===== src/rtl/branch_resolve.sv =====
// rtl/branch_resolve.sv - condition-code capture, branch resolution, redirect and timed flush
module branch_resolve #(
  parameter int PC_W         = 32,
  parameter int FLUSH_CYCLES = 2,
  parameter int CNT_W        = 16
) (
  input  logic            clk,
  input  logic            rst_n,
  input  logic            cc_valid,
  input  logic [5:0]      cc_in,
  input  logic            flags_pending,
  input  logic            br_valid,
  input  logic [2:0]      br_cond,
  input  logic [PC_W-1:0] br_target,
  output logic            br_ready,
  output logic            stall,
  output logic            redirect,
  output logic [PC_W-1:0] redirect_pc,
  output logic            flush,
  output logic [5:0]      cc_q,
  output logic [CNT_W-1:0] taken_cnt
);

  typedef enum logic [1:0] {S_IDLE, S_WAIT_CC, S_FLUSH} state_t;

  localparam logic [3:0] LP_FLUSH = 4'(FLUSH_CYCLES);

  state_t          r_state;
  logic [5:0]      r_cc;
  logic            r_stall;
  logic            r_redirect;
  logic [PC_W-1:0] r_redirect_pc;
  logic            r_flush;
  logic [3:0]      r_fcnt;
  logic [CNT_W-1:0] r_taken_cnt;
  logic [2:0]      r_br_cond;
  logic [PC_W-1:0] r_br_target;

  logic [5:0]      w_eff;
  logic            w_hazard;
  logic            w_taken_now;
  logic            w_taken_wait;
  logic            w_go;
  logic [PC_W-1:0] w_go_pc;
  logic [CNT_W-1:0] w_cnt_next;

  // cc bit order is {NE,GE,LE,GT,LT,EQ}; all-zero flags naturally fail every conditional test
  function automatic logic f_sel(input logic [2:0] c, input logic [5:0] f);
    logic v;
    v = 1'b0;
    case (c)
      3'b000:  v = 1'b1;
      3'b001:  v = f[0];
      3'b010:  v = f[5];
      3'b011:  v = f[1];
      3'b100:  v = f[2];
      3'b101:  v = f[3];
      3'b110:  v = f[4];
      default: v = 1'b0;
    endcase
    return v;
  endfunction

  always_comb begin
    w_eff        = cc_valid ? cc_in : r_cc;
    w_hazard     = br_valid & flags_pending & ~cc_valid &
                   (br_cond != 3'b000) & (br_cond != 3'b111);
    w_taken_now  = f_sel(br_cond, w_eff);
    w_taken_wait = f_sel(r_br_cond, cc_in);
    w_go         = 1'b0;
    w_go_pc      = br_target;
    if (r_state == S_IDLE) begin
      w_go = br_valid & ~w_hazard & w_taken_now;
    end else if (r_state == S_WAIT_CC) begin
      w_go    = cc_valid & w_taken_wait;
      w_go_pc = r_br_target;
    end
    w_cnt_next = (&r_taken_cnt) ? r_taken_cnt : r_taken_cnt + 1'b1;
  end

  always_ff @(posedge clk) begin
    if (!rst_n) begin
      r_state       <= S_IDLE;
      r_cc          <= '0;
      r_stall       <= 1'b0;
      r_redirect    <= 1'b0;
      r_redirect_pc <= '0;
      r_flush       <= 1'b0;
      r_fcnt        <= '0;
      r_taken_cnt   <= '0;
      r_br_cond     <= '0;
      r_br_target   <= '0;
    end else begin
      r_redirect <= 1'b0;
      case (r_state)
        S_IDLE: begin
          if (cc_valid) r_cc <= cc_in;
          if (w_hazard) begin
            r_br_cond   <= br_cond;
            r_br_target <= br_target;
            r_stall     <= 1'b1;
            r_state     <= S_WAIT_CC;
          end
        end
        S_WAIT_CC: begin
          if (cc_valid) begin
            r_cc    <= cc_in;
            r_stall <= 1'b0;
            r_state <= S_IDLE;
          end
        end
        S_FLUSH: begin
          // flags arriving here belong to squashed ops and are dropped
          if (r_fcnt == 4'd1) begin
            r_flush <= 1'b0;
            r_state <= S_IDLE;
          end else begin
            r_fcnt <= r_fcnt - 4'd1;
          end
        end
        default: r_state <= S_IDLE;
      endcase
      if (w_go) begin
        r_redirect    <= 1'b1;
        r_redirect_pc <= w_go_pc;
        r_flush       <= 1'b1;
        r_fcnt        <= LP_FLUSH;
        r_taken_cnt   <= w_cnt_next;
        r_state       <= S_FLUSH;
      end
    end
  end

  assign br_ready    = (r_state == S_IDLE) & br_valid;
  assign stall       = r_stall;
  assign redirect    = r_redirect;
  assign redirect_pc = r_redirect_pc;
  assign flush       = r_flush;
  assign cc_q        = r_cc;
  assign taken_cnt   = r_taken_cnt;

endmodule


===== config.mk =====
export PLATFORM = ihp-sg13g2
export DESIGN_NAME = branch_resolve
export DESIGN_NICKNAME = d
export VERILOG_FILES = /design/src/rtl/branch_resolve.sv
export SDC_FILE = /design/constraint.sdc
export NUM_CORES = 1
export LEC_CHECK = 0
export BUFFER_PORTS_ARGS = -buffer_cell sg13g2_buf_2
export CELL_PAD_IN_SITES_DETAIL_PLACEMENT = 1
export CELL_PAD_IN_SITES_GLOBAL_PLACEMENT = 1
export CORE_MARGIN = 17
export CORE_UTILIZATION = 48
export DETAILED_ROUTE_END_ITERATION = 10
export PLACE_DENSITY = 0.92
export SETUP_SLACK_MARGIN = 0.02
export SLEW_MARGIN = 5
export SYNTH_ARGS = -nofsm -noshare
export SYNTH_HDL_FRONTEND = slang
export SYNTH_SLANG_ARGS = --single-unit

===== constraint.sdc =====
create_clock -name clk -period 2.4 [get_ports clk]
set_input_delay 0.36 -clock clk [delete_from_list [all_inputs] [get_ports clk]]
set_output_delay 0.36 -clock clk [all_outputs]
set_load 0.05 [all_outputs]

==> flow_metrics.env <==
export IMPL_cts_root_buf="buf_4"
export IMPL_clk_path_buf_depth=2
export IMPL_hold_worst_slack_ns=0.205
export IMPL_max_cap_viol_count=0
export IMPL_grt_setup_unrepaired="false"
export IMPL_coreArea_um2=18200
export IMPL_drive_above_1_share_pct=16.5
export IMPL_tightest_slew_ns=0.576
export IMPL_violations="max-fanout violations"
export IMPL_synth_area_per_cell_um2=17.3
export IMPL_ir_drop_uv=4860
export IMPL_antenna_left=0
export IMPL_wl_metal3_mm=7.11
export IMPL_drc=0
export IMPL_antenna_found_initial=0
export IMPL_drt_initial_drc_count=206
export IMPL_die_y_um=172
export IMPL_clk_latency_ns=0.33
export IMPL_arrival_ns=1.84
export IMPL_hpwl_mm=14.7
export IMPL_synth_top_area_share_pct=52.8
export IMPL_finClkSkew_ns=0.00336
export IMPL_drt_metal2_wl_mm=11.3
export IMPL_io_pins=104
export IMPL_cts_setup_buffers=0
export IMPL_ys_seq_area_share_pct=52.8
export IMPL_grtUsageTotal_pct=8.72
export IMPL_routed_via_density=5.45
export IMPL_synth_warning_count=1
export IMPL_holdBufCountCts=0
export IMPL_status="complete, but fails checks"
export IMPL_grt_pass1_vias=4538
export IMPL_p_seq_share_pct=62.5
export IMPL_power_mw=3.80
export IMPL_start_util_pct=50.1
export IMPL_drv_fanout=1
export IMPL_crit_fanout=8
export IMPL_gp_congestion=0.519
export IMPL_p_int_mw=3.04
export IMPL_dr_pass1_iters=4
export IMPL_powerDensity_nw_per_um2=341
export IMPL_end_kind="flop"
export IMPL_grt_pass1_wl_mm=29.8
export IMPL_switchingPower_mw=0.765
export IMPL_setup_tns_ns=0
export IMPL_max_freq_ghz=0.615
export IMPL_netlist_area_um2=9090
export IMPL_dieWidth_um=172
export IMPL_hold_class="input pin to flop"
export IMPL_cts_resized=0
export IMPL_clk_pin_slew_worst_paths_ns=0.04
export IMPL_leakage_nw=410
export IMPL_metal4RoutedLength_um=227
export IMPL_port_buffers=103
export IMPL_synth_area_leaders="dfrbpq_1 (53%), mux2_1 (7.4%), a21oi_1 (5.9%)"
export IMPL_period_needed_ns=1.63
export IMPL_grt_overflow_total=0
export IMPL_htree_levels=4
export IMPL_syn2layout_area_growth_pct=22.7
export IMPL_wl_per_cell_um=24.2
export IMPL_clockPowerShare_pct=24.8
export IMPL_layout_nets=802
export IMPL_cts_sinks=98
export IMPL_worstPathRequired_ns=2.61
export IMPL_netlist_instances=526
export IMPL_grt_max_degree=17
export IMPL_nWellTaps=0
export IMPL_dieArea_um2=29500
export IMPL_worstHoldStart="br_target[21]"
export IMPL_yosys_area_top_type="dfrbpq_1"
export IMPL_path_class="input pin to flop"
export IMPL_comb_power_share_pct=12.7
export IMPL_numCtsBuffers=17
export IMPL_crit_path_start_kind="input pin"
export IMPL_ys_seq_elements=98
export IMPL_diodes=0
export IMPL_tritoncts="built"
export IMPL_slew_viol_final=0
export IMPL_hold_viol=0
export IMPL_final_common_cell="buf_2"
export IMPL_finalCritPeriodShare_pct=67.8
export IMPL_reg2reg_from="taken_cnt[0]"
export IMPL_setup_viol=0
export IMPL_p_sw_share_pct=20.1
export IMPL_totalWireLength_mm=18.6
export IMPL_relSlewSlack_pct=77.0
export IMPL_rows=35
export IMPL_final_cell_mix="buf_2 (107), dfrbpq_1 (98), tiehi (98)"
export IMPL_startpoint="br_cond[1]"
export IMPL_ys_types=28
export IMPL_final_fill_count=1239
export IMPL_vias=4187
==> routing by layer <==
metal | track usage, % | part of all wire (%)
Metal5 | 0 | 0
Metal4 | 0 | 1.2
Metal3 | 11.8 | 38
Metal2 | 24.5 | 61
==> worst paths after layout <==
path                           to  slack, ns  depth (start not counted)
hold reg to reg      taken_cnt[8]       0.30                          2
hold / removal    r_br_target[21]       0.21                          3
setup reg to reg     taken_cnt[7]       0.84                          6
setup / recovery  r_br_target[13]       0.77                          8
==> synth_stat cells, drive strengths merged <==
| master | count |
|---|---|
| buf | 41 |
| or2 | 1 |
| xnor2 | 3 |
| nand2b | 46 |
| dfrbpq | 98 |
| a21oi | 59 |
| mux2 | 37 |
| nand4 | 8 |
| nand2 | 48 |
| o21ai | 16 |
| nor2 | 45 |
| a22oi | 2 |
| nand3 | 7 |
| tiehi | 1 |
| nand3b | 4 |
| and4 | 3 |
| inv | 8 |
| or3 | 11 |
| and2 | 6 |
| mux4 | 3 |
| or4 | 2 |
| nor2b | 40 |
| nor3 | 37 |
==> power groups by stage <==
| stage | Clock [mW] | Combinational (mW) | Sequential [mW] |
|---|---|---|---|
| after floorplan | 0 | 0.243 | 2.50 |
| final | 0.945 | 0.481 | 2.38 |
| after global routing | 1.03 | 0.526 | 2.38 |
| after CTS | 0.973 | 0.480 | 2.38 |
| after global placement | 0 | 0.461 | 2.40 |
| after detailed placement | 0 | 0.478 | 2.40 |
==> critical path, stage by stage <==
cell and delay, ns:
buf_2 0.10, or3_1 0.11, nand4_1 0.16, nor3_1 0.50, buf_2 0.24, buf_1 0.18, nand2b_1 0.13, a21oi_1 0.06
==> cell families (layout without fill, tap and decap cells) <==
kind of cell | count (synthesis) | after routing | share of synthesized area (%)
mux | 40 | 40 | 8.64
simple gates | 258 | 258 | 25.1
other cells | 1 | 98 | 0.0798
compound gates | 77 | 77 | 7.72
flops | 98 | 98 | 52.8
buf+inv | 49 | 194 | 5.19
xor+xnor | 3 | 3 | 0.479
==> cell type report <==
| type | count | area, µm² | share of cell area (%) |
|---|---|---|---|
| flip-flops and latches | 98 | 4800 | 43.0 |
| multi-input cells | 378 | 3810 | 34.2 |
| repair buffers | 155 | 1320 | 11.8 |
| tie cells | 98 | 711 | 6.38 |
| clock buffers | 17 | 392 | 3.51 |
| clock inverters | 14 | 76.2 | 0.683 |
| inverters | 8 | 43.5 | 0.390 |
==> flip-flops by register name, indices dropped and copies added (netlist names), 2 cells and up <==
signal	count
taken_cnt	16
r_br_cond	3
redirect_pc	32
r_state	2
cc_q	6
r_fcnt	4
r_br_target	32
==> through the flow <==
stage                     util (%)  setup WS (ns)  instance area (µm²)  std cells
final                         61.4          0.773                11200        768
after global routing          61.4          0.648                11200        768
after CTS                     61.4          0.808                11200        768
after detailed placement      58.9          0.456                10700        737
after global placement        58.9          0.532                10700        737
after floorplan                  -          0.602                 9800        623
(Power assumes the default switching activity.)
